[src/rtl/shift_unloader_pkg.sv]
// shift_unloader shared types and helpers.
// Common to the unloader top, its beat counter and its bus interface.
package shift_pkg;

  typedef enum logic {
    IDLE  = 1'b0,
    SHIFT = 1'b1
  } state_t;

  localparam int DEF_WIDTH = 8;
  localparam int DEF_SIZE  = 8;

  // Beat counter width; a counter is never narrower than one bit.
  function automatic int cnt_w(input int size);
    return (size < 2) ? 1 : $clog2(size);
  endfunction

endpackage

[src/rtl/shift_unloader_if.sv]
// shift_unloader load/unload bus.
// master drives vectors in and sinks beats; slave is the unloader.
interface shift_unloader_if #(
  parameter int WIDTH = 8,
  parameter int SIZE  = 8
);

  logic                  load_valid;
  logic                  load_ready;
  logic [WIDTH*SIZE-1:0] load_data;
  logic                  out_valid;
  logic                  out_ready;
  logic [WIDTH-1:0]      data_out;
  logic                  out_last;
  logic                  busy;

  modport master (
    output load_valid,
    output load_data,
    output out_ready,
    input  load_ready,
    input  out_valid,
    input  data_out,
    input  out_last,
    input  busy
  );

  modport slave (
    input  load_valid,
    input  load_data,
    input  out_ready,
    output load_ready,
    output out_valid,
    output data_out,
    output out_last,
    output busy
  );

endinterface

[src/rtl/shift_unloader_beat_counter.sv]
// Loadable down-counter with zero flag.
// Tracks remaining beats minus one for the unloader.
module shift_beat_counter #(
  parameter int CNT_W = 3
) (
  input  logic             clk,
  input  logic             rst,
  input  logic             load,
  input  logic [CNT_W-1:0] init,
  input  logic             dec,
  output logic [CNT_W-1:0] count,
  output logic             zero
);

  // Load wins over decrement; the count never wraps below zero.
  always_ff @(posedge clk) begin
    if (rst) begin
      count <= '0;
    end else if (load) begin
      count <= init;
    end else if (dec && !zero) begin
      count <= count - CNT_W'(1);
    end
  end

  assign zero = (count == '0);

endmodule

[src/rtl/shift_unloader.sv]
// Parallel-load, word-serial shift-out register (MSB slot first).
// SHIFT_UNLOADER_B2B_EN: reload on the last beat for zero-bubble vectors.
module shift_unloader
  import shift_pkg::*;
#(
  parameter int WIDTH = DEF_WIDTH,
  parameter int SIZE  = DEF_SIZE
) (
  input logic            clk,
  input logic            rst,
  shift_unloader_if.slave bus
);

  localparam int CNT_W = cnt_w(SIZE);
  localparam int VW    = WIDTH * SIZE;
  localparam logic [CNT_W-1:0] LAST_IDX = CNT_W'(SIZE - 1);

  state_t           state;
  state_t           state_nxt;
  logic [VW-1:0]    buffer;
  logic [CNT_W-1:0] count;
  logic             count_zero;
  logic             beat;
  logic             load_fire;

  assign beat      = bus.out_valid & bus.out_ready;
  assign load_fire = bus.load_valid & bus.load_ready;

  // State register.
  always_ff @(posedge clk) begin
    if (rst) begin
      state <= IDLE;
    end else begin
      state <= state_nxt;
    end
  end

  // Next state: load starts a vector, last accepted beat ends it.
  always_comb begin
    state_nxt = state;
    unique case (1'b1)
      (state == IDLE): begin
        if (bus.load_valid) begin
          state_nxt = SHIFT;
        end
      end
      (state == SHIFT): begin
        if (beat && count_zero) begin
          state_nxt = load_fire ? SHIFT : IDLE;
        end
      end
      default: state_nxt = IDLE;
    endcase
  end

  // Handshake outputs; data is the buffer top, zero once drained.
  always_comb begin
    bus.out_valid = (state == SHIFT);
    bus.busy      = (state == SHIFT);
    bus.out_last  = (state == SHIFT) & count_zero;
    bus.data_out  = buffer[VW-1 -: WIDTH];
`ifdef SHIFT_UNLOADER_B2B_EN
    bus.load_ready = (state == IDLE) |
                     (bus.out_ready & count_zero);
`else
    bus.load_ready = (state == IDLE);
`endif
  end

  // Buffer: capture on load, shift zeros in from the LSB on each beat.
  always_ff @(posedge clk) begin
    if (rst) begin
      buffer <= '0;
    end else if (load_fire) begin
      buffer <= bus.load_data;
    end else if (beat) begin
      buffer <= buffer << WIDTH;
    end
  end

  shift_beat_counter #(
    .CNT_W (CNT_W)
  ) u_cnt (
    .clk   (clk),
    .rst   (rst),
    .load  (load_fire),
    .init  (LAST_IDX),
    .dec   (beat),
    .count (count),
    .zero  (count_zero)
  );

endmodule

[src/flat_wrapper.sv]
// flat-port wrapper written by rule: the top's interface ports become plain ports
module shift_unloader_flat import shift_pkg::*;
#(
  parameter int WIDTH = DEF_WIDTH,
  parameter int SIZE  = DEF_SIZE
)
  (clk, rst, bus_load_valid, bus_load_data, bus_out_ready, bus_load_ready, bus_out_valid, bus_data_out, bus_out_last, bus_busy);
  shift_unloader_if #(.WIDTH(WIDTH), .SIZE(SIZE)) bus_i ();
  input logic clk;
  input logic rst;
  input wire logic [$bits(bus_i.load_valid)-1:0] bus_load_valid;
  input wire logic [$bits(bus_i.load_data)-1:0] bus_load_data;
  input wire logic [$bits(bus_i.out_ready)-1:0] bus_out_ready;
  output wire logic [$bits(bus_i.load_ready)-1:0] bus_load_ready;
  output wire logic [$bits(bus_i.out_valid)-1:0] bus_out_valid;
  output wire logic [$bits(bus_i.data_out)-1:0] bus_data_out;
  output wire logic [$bits(bus_i.out_last)-1:0] bus_out_last;
  output wire logic [$bits(bus_i.busy)-1:0] bus_busy;
  assign bus_i.load_valid = bus_load_valid;
  assign bus_i.load_data = bus_load_data;
  assign bus_i.out_ready = bus_out_ready;
  assign bus_load_ready = bus_i.load_ready;
  assign bus_out_valid = bus_i.out_valid;
  assign bus_data_out = bus_i.data_out;
  assign bus_out_last = bus_i.out_last;
  assign bus_busy = bus_i.busy;
  shift_unloader #(.WIDTH(WIDTH), .SIZE(SIZE)) u_core (.clk(clk), .rst(rst), .bus(bus_i));
endmodule
[config.mk]
export PLATFORM = ihp-sg13g2
export DESIGN_NAME = shift_unloader_flat
export DESIGN_NICKNAME = d
export VERILOG_FILES = /design/src/rtl/shift_unloader_pkg.sv /design/src/rtl/shift_unloader_if.sv /design/src/rtl/shift_unloader_beat_counter.sv /design/src/rtl/shift_unloader.sv /design/src/flat_wrapper.sv
export SDC_FILE = /design/constraint.sdc
export NUM_CORES = 1
export LEC_CHECK = 0
export BUFFER_PORTS_ARGS = -buffer_cell sg13g2_buf_1
export CAP_MARGIN = 10
export CORE_UTILIZATION = 45
export DETAILED_ROUTE_END_ITERATION = 10
export PLACE_DENSITY = 0.66
export SETUP_SLACK_MARGIN = 0.2
export SYNTH_ARGS = -nofsm -noshare
export SYNTH_HDL_FRONTEND = slang
export SYNTH_SLANG_ARGS = --single-unit
export TNS_END_PERCENT = 100
[constraint.sdc]
create_clock -name clk -period 1.2 [get_ports clk]
set_clock_uncertainty 0.15 [all_clocks]
set_input_delay 0.12 -clock clk [delete_from_list [all_inputs] [get_ports clk]]
set_output_delay 0.12 -clock clk [all_outputs]
set_load 0.02 [all_outputs]
# Word-level counts from Yosys, hierarchy flattened
# Index checks and enable logic that the tools add are counted.
word_totals:
  register_bits: 68
  out_inout_bits: 12
  word_cells: 22
classes:
  n_addsub: 1
  muxes: 8
  n_bitwise: 4
  n_reduce_logical: 6
op_table:
  columns: ["cell", "count"]
  rows:
  - ["$mux 64", 2]
  - ["$mux 3", 2]
  - ["$reduce_bool 2->1", 2]
  - ["$and 1x1->1", 3]
  - ["$logic_not 3->1", 1]
  - ["$mux 1", 3]
  - ["$sub 3x1->3 const B", 1]
  - ["$logic_and 1x1->1", 2]
  - ["$pmux 1 s2", 1]
  - ["$logic_not 1->1", 1]
  - ["$not 1->1", 1]

# Depth between registers and ports, before layout
# Gate-level depths: netlist of run 1.
depth:
  depth_word: 5
  mapped_depth: 7
  depth_no_buf: 3

# Hierarchy
# Synthesis of run 1 repeated with hierarchy kept, for this count alone.
unflattened:
  cells_unflattened: 392
  area_unflattened_um2: 6557.2
modules_own_cells:
  columns: ["module", "n_inst", "cells_per_inst", "area_per_inst_um2"]
  rows:
  - ["shift_unloader", 1, 373, 6250.6]
  - ["shift_beat_counter", 1, 19, 306.6]

# Worst setup path after synthesis of run 1
# OpenSTA, ideal clock, no wires.
synth_path:
  path_kind: "register -> register"
  from: "register u_core.state, in the netlist u_core.bus.busy"
  to: "register u_core.buffer[10]"
  arrival_ps: 781
  path_slack_ps: 143
  path_stages_with_launch: 8
  period_less_slack_ps: 1057
  path_cell_list: "dfrbpq_1 buf_8 and2_1 buf_8 buf_16 buf_16 a22oi_1 a21oi_1"
synth_via:
  elab_chain_cells: 3
  word_cells_on_any_way: 5
synth_rtl:
  columns: ["item", "line_no", "source"]
  rows:
  - ["from (decl)", "shift_unloader.sv:18", "state_t state;"]
  - ["from (signal assigned)", "shift_unloader.sv:34", "state <= state_nxt;"]
  - ["$not 1->1", "shift_unloader.sv:66", "bus.load_ready = (state == IDLE);"]
  - ["$and 1x1->1", "shift_unloader.sv:27", "assign load_fire = bus.load_valid & bus.load_ready;"]
  - ["$mux 64 / $reduce_bool 2->1 (equally long branches)", null, null]
  - ["to (signal assigned)", "shift_unloader.sv:75", "buffer <= bus.load_data;"]
  - ["to (signal assigned)", "shift_unloader.sv:77", "buffer <= buffer << WIDTH;"]
  - ["to (decl)", "shift_unloader.sv:20", "logic [VW-1:0] buffer;"]
# Several ways; a longest one is shown, not always the timed one.
# A chain may end at the register's enable or synchronous reset.

# Worst setup path after layout of run 1
layout_path:
  from: "register u_core.state, in the netlist u_core.bus.busy"
  to: "register u_core.u_cnt.count[2]"
layout_via:
  elab_chain_cells: 3
  word_cells_on_any_way: 6
layout_rtl:
  columns: ["item", "line_no", "source"]
  rows:
  - ["$and 1x1->1 / $not 1->1 (equally long branches)", "shift_unloader.sv:26, shift_unloader.sv:66", null]
  - ["$logic_and 1x1->1 / $and 1x1->1 (equally long branches)", "shift_unloader_beat_counter.sv:21, shift_unloader.sv:27", null]
  - ["$reduce_bool 2->1 (no source line) / $mux 3 (equally long branches)", null, null]
  - ["to (signal assigned)", "shift_unloader_beat_counter.sv:20", "count <= init;"]
  - ["to (signal assigned)", "shift_unloader_beat_counter.sv:22", "count <= count - CNT_W'(1);"]
  - ["to (decl)", "shift_unloader_beat_counter.sv:11", "output logic [CNT_W-1:0] count,"]
# Several ways; a longest one is shown, not always the timed one.

==> flow_summary.ini, run 1 <==
[routing]
firstDrtPassIters = 4
via_per_inst = 5.91
detail_route.wl_per_cell_um = 26.9
post-route-drc-count = 0
initialDrtViolationCount = 322
dr_total_vias = 3682
total_wirelength_mm = 16.7
drt.antenna.violating_nets = 0

[finish]
most-common-layout-cells = 101 x buf_1, 68 x tiehi, 66 x a21oi_1, 66 x dlygate4sd3_1, 64 x dfrbpq_1
finish.utilization_pct = 78.3
final_layout_size_suffix_gt1_share_pct = 16.2
mostFrequentLayoutCell = buf_1
seqCellArea_sq_mm = 0.00334
num-fill-cells = 466
nets = 678
area_growth_syn_to_layout_pct = 68.0
n_antenna_cell = 0
layoutNonFillerInstCount = 623
multi_input_comb_area_sq_mm = 0.00215

[worst_setup_path]
path_common_cell = buf_8
cp-start-kind = register
timing.critical_path.required_ns = 1.26
worstPathBufferInverterCount = 4
critPathMaxStageDelay_ns = 0.23
worstPathCellList = buf_8 > buf_8 > nand2_2 > buf_8 > buf_1 > o21ai_1 > a21oi_1
cpLargestDelayFamily = buffers and inverters
cpMaxStageDelayCell = dfrbpq_2
crit_type = register to register
cp-end-kind = register
maximum_fanout_along_the_worst_path = 7
critical_path_arrival_ns = 1.21

[pwr]
power.combinational.fraction_pct = 16.9
total_leakage_power_nw = 301
switching_power_w = 0.00114
pwr_density_cell_mw_per_mm2 = 591
cell_internal_pwr_w = 0.00495
swShare_pct = 18.8
seq_power_share_pct = 54.5
pwr-share-clk_pct = 28.6
vdd.ir_drop.worst_mv = 10.3

[hold_path]
hp-class = input port to register

[sta]
worst_margin_pin_slew_ns = 0.192
maxClockFrequency_mhz = 871
final_hold_viol_count = 0
finalSetupTns_ns = 0
hold_ws_ns = 0.106
rsz_0062_raised_after_global_routing = yes
finalSetupViolations = 0
fin_crit_ns = 1.15
fin_crit_sh_pct = 95.6
timing.final.max_slew_violations = 0
worst_slew_margin_rel_pct = 92.4
finalWorstSetupSlack_ns = 0.0525
fanout_violations = 1

[floorplanning]
well_tap_count = 0
boundaryPins = 80
design.core.area_sq_mm = 0.0132
fp.dieH_um = 152
width_of_the_die_um = 152
rows = 30
initial_utilization_pct = 46.6
design.die.area_sq_mm = 0.0230

[global_routing]
via_count_of_the_first_global_routing_pass = 3630
grt_use_metal2_pct = 26.4
largest_net_degree_at_the_start_of_global_routing = 17
grt.overflow.total = 0
wire_length_of_the_first_global_routing_pass_mm = 24.6
grt_usage_pct = 9.31
grt.busiest_layer = Metal2
gr-usage-metal3_pct = 12.5
antenna_found_initial = 0
grt_util_metal4_pct = 0.157

[place]
numPlacedInstances = 495
dpl_worst_slack_ns = 0.0552
dp_hpwl_mm = 10.1
port-buffer-count = 79
place_congestion = 0.516

[clocking]
worst_setup_hold_path_clk_slew_ns = 0.03
clkSinkCount = 68
cts_tree = done
clk_path_buf_depth = 2
cts-buffers-inserted = 17
insertion_delay_ns = 0.33
ctsHtreeMaxLevel = 4
cts_root_buffer = buf_4

[synth]
yosys.cell_types.count = 21
synth-simple-area-share_pct = 12.7
post_synth.cell_area_avg_sq_um = 18.2
post_synthesis_xor_xnor_area_fraction_pct = 0
synth_comb_area_leader = compound AO/OA/AOI/OAI gates
yosys_register_bits = 68
post_synthesis_cell_area_sq_mm = 0.00614
synth_compound_area_share_pct = 21.6
share_of_the_yosys_chip_area_belonging_to_registers_pct = 54.3
syn-instance-count = 337
synthMuxAreaShare_pct = 0
ys.warnings.count = 1

[run_status]
outcome = complete, but fails checks
failed_checks = fanout limit

[job]
max_cap_violations = 0
==> layer usage <==
layer	routed length, um	share of wire [%]
Metal2	9420	56
Metal3	6230	37
Metal4	1050	6.3
Metal5	33	0.20
==> final timing paths <==
check                    start                     to  slack (ns)  cells after the start
max            u_core.bus.busy  u_core.u_cnt.count[2]        0.05                      7
min              bus_out_ready  u_core.u_cnt.count[0]        0.11                      5
max reg2reg    u_core.bus.busy  u_core.u_cnt.count[2]        0.05                      7
min reg2reg  u_core.buffer[58]      u_core.buffer[58]        0.15                      2
==> layout make-up <==
class                           instances  area share (%)
Sequential cell                        68            32.4
Multi-Input combinational cell        220            20.8
Tie cell                               68            4.78
Timing Repair Buffer                  233            37.2
Clock inverter                         12           0.633
Inverter                                2           0.158
Clock buffer                           20            4.01
==> power groups by stage <==
stage | logic [W] | clock network, W | registers [W]
floorplan | 0.000369 | 0 | 0.00332
global placement | 0.000476 | 0 | 0.00334
detailed placement | 0.000485 | 0 | 0.00335
CTS | 0.000862 | 0.00176 | 0.00332
global route | 0.00110 | 0.00187 | 0.00333
finish | 0.00103 | 0.00175 | 0.00332
==> registers in the layout, indices dropped and copies added, names as in the netlist <==
register	cells
u_core.buffer	64
u_core.bus.busy	1
u_core.u_cnt.count	3
==> through the flow <==
step | instance area (sq um) | power, W
after floorplan | 6630 | 0.00369
after global placement | 7130 | 0.00382
after detailed placement | 7130 | 0.00383
after CTS | 9740 | 0.00594
after global routing | 10300 | 0.00629
final | 10300 | 0.00610
==> cells by family after synthesis <==
logic type      count (synthesis)
other cells                     1
flops                          68
simple gates                   83
buf+inv                        48
compound gates                137
==> worst min-delay path, stage by stage <==
cell and delay [ns]:
buf_1 0.08, buf_1 0.11, nand3b_1 0.09, or2_1 0.09, a21oi_1 0.06
==> Yosys cell counts <==
| master | number | area share [%] |
|---|---|---|
| nand2_1 | 8 | 0.95 |
| buf_1 | 20 | 2.4 |
| or2_1 | 2 | 0.30 |
| dfrbpq_1 | 68 | 54 |
| a22oi_1 | 47 | 8.3 |
| buf_2 | 9 | 1.3 |
| a21oi_1 | 70 | 10 |
| and2_1 | 2 | 0.30 |
| buf_8 | 13 | 5.0 |
| buf_4 | 1 | 0.24 |
| nor3_1 | 1 | 0.15 |
| nor2b_2 | 1 | 0.21 |
| nand3b_1 | 10 | 2.1 |
| nor2_1 | 1 | 0.12 |
| nand2b_1 | 1 | 0.15 |
| tiehi | 1 | 0.12 |
| buf_16 | 3 | 2.2 |
| o21ai_1 | 20 | 3.0 |
| inv_1 | 2 | 0.18 |
| nand3_1 | 56 | 8.3 |
| nand2_2 | 1 | 0.18 |
==> repair_timing <==
| item | CTS | global route |
|---|---|---|
| hold buffers | 66 | 0 |
| pin swaps | 86 | 85 |
| gates resized for setup | 98 | 54 |
| endpoints found under the hold margin | 65 | 0 |
| setup endpoints to repair | 69 | 71 |
| setup buffers | 25 | 5 |
No activity file was read; power rests on OpenSTA's default activity.
==> run 2: changes to the inputs <==
Settings changed: CELL_PAD_IN_SITES_DETAIL_PLACEMENT set to 2, CELL_PAD_IN_SITES_GLOBAL_PLACEMENT set to 2, CORE_UTILIZATION 45 to 37, PLACE_DENSITY 0.66 to 0.89.
==> run 2 against run 1 <==
The run now fails in 5_1_grt. Area after synthesis stayed put. Synthesized cell count unchanged.
==> flow_summary.ini, run 2 <==
[floorplanning]
rows = 33
width_of_the_die_um = 164
boundaryPins = 80
fp.dieH_um = 164
initial_utilization_pct = 38.4

[place]
place_congestion = 0.499
dp_hpwl_mm = 12.1
port-buffer-count = 79

[synth]
post_synth.cell_area_avg_sq_um = 18.2
post_synthesis_cell_area_sq_mm = 0.00614
yosys.cell_types.count = 21
syn-instance-count = 337
synthDominantAreaCellType = dfrbpq_1
ranking_of_synthesized_cells_by_area = dfrbpq_1 54%, a21oi_1 10%, a22oi_1 8.3%, nand3_1 8.3%, buf_8 5.0%
leading_post_synthesis_cells_by_instance_count = 70 x a21oi_1, 68 x dfrbpq_1, 56 x nand3_1
synthDominantCellAreaShare_pct = 54.3
most_frequently_used_cell_type_in_the_post_synthesis_netlist = a21oi_1
share_of_the_yosys_chip_area_belonging_to_registers_pct = 54.3
predominant_post_synthesis_flop_cell = dfrbpq_1
yosys_register_bits = 68
ys.warnings.count = 1

[run_status]
outcome = aborted with a tool error
last-stage-reached = 5_1_grt
error_message = [ERROR DPL-0033] detailed placement checks failed during check placement.

[clocking]
cts_root_buffer = buf_4
cts-buffers-inserted = 17
ctsHtreeMaxLevel = 4
clkSinkCount = 68
clk_path_buf_depth = 2

[global_routing]
antenna_found_initial = 0
largest_net_degree_at_the_start_of_global_routing = 17

[sta]
grt_repair_timing_worst_endpoint = u_core.buffer[22]$_SDFFE_PP0P_/D
timing.repair.worst_endpoint_type = register input
-- run 2: cell counts after synthesis --
Identical to the previous run, type by type.
-- run 2: through the flow --
| stage | cell area (sq um) | setup WS [ns] | cells |
|---|---|---|---|
| floorplan | 6630 | 0.195 | 404 |
| CTS | 10100 | 0.0434 | 630 |
| detailed placement | 7220 | 0.0419 | 504 |
| global placement | 7210 | 0.0811 | 502 |
-- run 2: repair_timing --
| item | CTS |
|---|---|
| resized for setup | 122 |
| endpoints found under the hold margin | 65 |
| hold buffers | 67 |
| gates cloned | 0 |
| pin swaps | 70 |
| endpoints found under the setup margin | 71 |
| setup buffers | 27 |
-- run 2: logic make-up after synthesis --
family          count (synthesis)  synth area share (%)
compound gates                137                  21.6
buf+inv                        48                  11.3
flops                          68                  54.3
other cells                     1                 0.118
simple gates                   83                  12.7
==> run 3: changes to the inputs <==
Settings changed: CELL_PAD_IN_SITES_DETAIL_PLACEMENT 2 to not set, CELL_PAD_IN_SITES_GLOBAL_PLACEMENT 2 to not set, CORE_UTILIZATION 37 to 30, PLACE_DENSITY 0.89 to not set, PLACE_DENSITY_LB_ADDON set to 0.15, SETUP_SLACK_MARGIN 0.2 to not set.
==> run 3 against run 2 <==
The flow now finishes, with violations (fanout limit).
==> flow_summary.ini, run 3 (synthesis gave the netlist of run 1 again) <==
[routing]
wl_metal3_mm = 6.34
post-route-drc-count = 0
dr_total_vias = 3250
route.metal4.wl_um = 174
firstDrtPassIters = 4
drt.antenna.violating_nets = 0
initialDrtViolationCount = 87
detail_route.wl_per_cell_um = 24.3
total_wirelength_mm = 14.5
via_per_inst = 5.44
metal2Wirelength_mm = 8.00

[pwr]
vdd.ir_drop.worst_mv = 12.2
pwr_density_cell_mw_per_mm2 = 748
switching_power_w = 0.00121
total_leakage_power_nw = 735
cell_internal_pwr_w = 0.00561
pwr-share-clk_pct = 42.0
swShare_pct = 17.7
seq_power_share_pct = 48.6
power.combinational.fraction_pct = 9.4

[floorplanning]
well_tap_count = 0
design.die.area_sq_mm = 0.0317
design.core.area_sq_mm = 0.0199
width_of_the_die_um = 178
boundaryPins = 80
initial_utilization_pct = 30.8
rows = 37
fp.dieH_um = 178

[global_routing]
antenna_found_initial = 0
via_count_of_the_first_global_routing_pass = 3616
grt_usage_pct = 6.54
largest_net_degree_at_the_start_of_global_routing = 17
wire_length_of_the_first_global_routing_pass_mm = 23.1
grt.overflow.total = 0

[finish]
nets = 655
n_antenna_cell = 0
mostFrequentLayoutCell = buf_1
most-common-layout-cells = 114 x buf_1, 70 x a21oi_1, 68 x tiehi, 67 x dfrbpq_1, 66 x dlygate4sd3_1
area_growth_syn_to_layout_pct = 48.5
final_layout_size_suffix_gt1_share_pct = 8.54
largest-register = u_core.buffer
finish.utilization_pct = 45.7
largest_register_ff_count = 64

[worst_setup_path]
maximum_fanout_along_the_worst_path = 4
cp-start-kind = register
cpLargestDelayFamily = simple AND/OR/NAND/NOR gates
cpMaxStageDelayCell = dfrbpq_1
crit_type = register to output port
worstPathCellList = nor3_2 > and2_1 > buf_2
critical_path_arrival_ns = 0.86
worstPathBufferInverterCount = 1
critPathMaxStageDelay_ns = 0.20
timing.critical_path.required_ns = 0.93
cp-end-kind = output port

[hold_path]
hp-class = input port to register

[clocking]
post-cts-setup-buffer-count = 0
insertion_delay_ns = 0.29
cts-buffers-inserted = 17
clkSinkCount = 68
ctsHtreeMaxLevel = 4
worst_setup_hold_path_clk_slew_ns = 0.03
cts_root_buffer = buf_8
cts_tree = done
clk_path_buf_depth = 2

[sta]
fanout_violations = 1
maxClockFrequency_mhz = 884
finalSetupViolations = 0
finalSetupTns_ns = 0
hold_ws_ns = 0.0388
rsz_0062_raised_after_global_routing = no
worst_margin_pin_slew_ns = 0.181
timing.final.max_slew_violations = 0
final_hold_viol_count = 0
worst_slew_margin_rel_pct = 92.8
fin_crit_ns = 1.13
fin_crit_sh_pct = 94.3

[run_status]
outcome = complete, but fails checks
failed_checks = fanout limit

[job]
max_cap_violations = 0

[place]
dp_hpwl_mm = 10.9
place_congestion = 0.508
port-buffer-count = 79
==> run 3: worst paths after layout <==
check                   startpoint           endpoint  slack [ns]  cells past startpoint
min reg2reg      u_core.buffer[34]  u_core.buffer[34]        0.15                      2
max          u_core.u_cnt.count[1]       bus_out_last        0.07                      3
max reg2reg        u_core.bus.busy  u_core.buffer[28]        0.09                      5
min                  bus_out_ready  u_core.buffer[37]        0.04                      4
==> run 3: layout make-up <==
class | instances | area (sq um)
Clock inverter | 12 | 65.3
Timing Repair Buffer | 210 | 2350
Tie cell | 68 | 494
Clock buffer | 17 | 749
Fill cell | 1221 | 10800
Inverter | 2 | 10.9
Sequential cell | 68 | 3330
Multi-Input combinational cell | 220 | 2110
==> run 3: worst reg2reg max path, delay by kind of cell (launching register included) <==
family	cells	stage delay [ns]
buffers and inverters	2	0.28
flip-flops	1	0.22
AO/OA/AOI/OAI	2	0.22
AND/OR/NAND/NOR	1	0.12
==> run 3: power groups by stage <==
stage                     Combinational (W)  Sequential, W  Clock (W)
after floorplan                    0.000369        0.00332          0
after global placement             0.000503        0.00334          0
after detailed placement           0.000506        0.00334          0
after CTS                          0.000640        0.00332    0.00292
after global routing               0.000709        0.00333    0.00303
final                              0.000639        0.00332    0.00286
==> run 3: timing repair <==
| item | 4_1_cts | 5_1_grt |
|---|---|---|
| setup endpoints to repair | 1 | 6 |
| hold buffers | 66 | 0 |
| pin swaps | 0 | 2 |
| gates resized for setup | 2 | 3 |
| endpoints found under the hold margin | 65 | 0 |
==> run 3: stage by stage <==
step	instances	worst slack (ns)	total power [W]	instance area (sq um)
floorplan	404	0.143	0.00369	6630
global placement	499	0.0539	0.00384	7190
detailed placement	502	0.0360	0.00385	7210
CTS	597	0.0162	0.00688	9110
global route	597	0.0000869	0.00707	9120
finish	597	0.0684	0.00682	9120
==> run 3: layer usage <==
layer / vias to the layer above / global-route usage [%] / part of all wire [%]
Metal1: 1741 / - / -
Metal2: 1478 / 16.3 / 55
Metal3: 31 / 10.4 / 44
Metal4: 0 / 0.0286 / 1.2
Metal5: - / 0 / 0
==> run 4: changes to the inputs <==
Settings changed: CAP_MARGIN 10 to not set, CORE_UTILIZATION 30 to 35.
==> run 4 against run 3 <==
Global-route usage grew 0.51 points. The flow still finishes with violations (fanout limit). Highest routed layer unchanged. Maximum frequency shrank 2.2%. Combinational power is essentially flat. Critical path type is now input port to register. Clock power shrank 41%.
==> flow_summary.ini, run 4 (synthesis gave the netlist of run 1 again) <==
[run_status]
outcome = complete, but fails checks
failed_checks = fanout limit

[hold_path]
hp-class = register to register
timing.hold.worst.start = u_core.buffer[60]

[worst_setup_path]
worstReg2RegEnd = u_core.bus.busy
critPathMaxStageDelay_ns = 0.35
critical_path_arrival_ns = 1.22
worstPathBufferInverterCount = 4
crit_type = input port to register
cpLargestDelayFamily = buffers and inverters
cpMaxStageDelayCell = dlygate4sd3_1
path_common_cell = buf_2
cp-end-kind = register
timing.critical_path.from = bus_out_ready
timing.critical_path.required_ns = 1.26
worstPathCellList = dlygate4sd3_1 > buf_1 > and2_1 > buf_2 > buf_2 > o21ai_1 > a21oi_1
r2r_slack_ns = 0.06
worstSetupPathDepth = 7
crit_path_end = u_core.buffer[36]
maximum_fanout_along_the_worst_path = 8
cp-start-kind = input port
ff2ff_path_depth = 4
worstReg2RegStart = u_core.bus.busy

[global_routing]
largest_net_degree_at_the_start_of_global_routing = 17
antenna_found_initial = 0
via_count_of_the_first_global_routing_pass = 3582
grt.busiest_layer = Metal2
grt_use_metal2_pct = 18.3
wire_length_of_the_first_global_routing_pass_mm = 22.6
gr-usage-metal3_pct = 10.8
grt.overflow.total = 0
grt_util_metal4_pct = 0
grt_usage_pct = 7.05

[finish]
finish.utilization_pct = 51.4
n_antenna_cell = 0
area_growth_syn_to_layout_pct = 42.1
largest_register_ff_count = 64
nets = 653
most-common-layout-cells = 110 x buf_1, 70 x a21oi_1, 68 x dlygate4sd3_1, 68 x tiehi, 64 x dfrbpq_1
largest-register = u_core.buffer
mostFrequentLayoutCell = buf_1
final_layout_size_suffix_gt1_share_pct = 9.24

[sta]
finalSetupTns_ns = 0
worst_margin_pin_slew_ns = 0.191
fanout_violations = 1
fin_crit_sh_pct = 96.4
final_hold_viol_count = 0
finalSetupViolations = 0
finalWorstSetupSlack_ns = 0.0432
timing.final.max_slew_violations = 0
hold_ws_ns = 0.149
maxClockFrequency_mhz = 864
rsz_0062_raised_after_global_routing = yes
worst_slew_margin_rel_pct = 92.4
fin_crit_ns = 1.16

[floorplanning]
design.core.area_sq_mm = 0.0170
well_tap_count = 0
boundaryPins = 80
fp.dieH_um = 167
design.die.area_sq_mm = 0.0280
initial_utilization_pct = 36.2
rows = 34
width_of_the_die_um = 167

[clocking]
cts-buffers-inserted = 17
ctsHtreeMaxLevel = 4
worst_setup_hold_path_clk_slew_ns = 0.03
cts_tree = done
cts_root_buffer = buf_4
clk_path_buf_depth = 2
clkSinkCount = 68
insertion_delay_ns = 0.33

[routing]
dr_total_vias = 3234
post-route-drc-count = 0
drt.antenna.violating_nets = 0
detail_route.wl_per_cell_um = 23.9
initialDrtViolationCount = 142
firstDrtPassIters = 4
via_per_inst = 5.44
total_wirelength_mm = 14.2

[place]
dpl_worst_slack_ns = 0.0435
place_congestion = 0.507
dp_hpwl_mm = 10.5
port-buffer-count = 79

[pwr]
pwr_density_cell_mw_per_mm2 = 648
total_leakage_power_nw = 567
design_power_total_w = 0.00566
vdd.ir_drop.worst_mv = 8.47

[job]
max_cap_violations = 0
[run 4: worst register-to-register path: cells and delay by family (launching register included)]
family | cells | stage delay, ns
buffers and inverters | 2 | 0.49
AOI/OAI and AO/OA | 2 | 0.14
DFF | 1 | 0.24
[run 4: timing repair]
item / 4_1_cts / 5_1_grt
cloned: 0 / 0
endpoints found under the hold margin: 66 / 0
hold buffers: 68 / 0
setup endpoints to repair: 4 / 11
pin swaps: 0 / 2
gates resized for setup: 4 / 13
setup buffers: 0 / 1
[run 4: where the power goes]
part           switching (W)  total (W)  internal (W)
clock network       0.000666    0.00170       0.00103
registers          0.0000592    0.00332       0.00326
logic               0.000309   0.000639      0.000330
total                0.00103    0.00566       0.00462
[run 4: cell type report]
type,instances,area (sq um)
Fill cell,997,8240
Tie cell,68,494
Sequential cell,68,3340
Multi-Input combinational cell,220,2110
Clock inverter,12,65.3
Timing Repair Buffer,208,2310
Clock buffer,17,392
Inverter,2,12.7
[run 4: worst min-delay path by stage]
stage / cells past startpoint / end
4_1_cts: 2 / u_core.buffer[60]
5_1_grt: 4 / u_core.buffer[5]
6_report: 2 / u_core.buffer[60]
2_1_floorplan: 2 / u_core.buffer[0]
3_3_place_gp: 3 / u_core.buffer[5]
3_5_place_dp: 3 / u_core.buffer[7]
[run 4: through the flow]
step,cells,cell area [sq um]
after floorplan,404,6630
after global placement,497,7100
after detailed placement,497,7100
after CTS,594,8680
after global routing,595,8720
final,595,8720
[run 4: routing by layer]
metal | wire length [um] | vias up
Metal4 | 102 | 0
Metal5 | 0 | -
Metal2 | 7950 | 1473
Metal3 | 6170 | 32
Metal1 | - | 1729
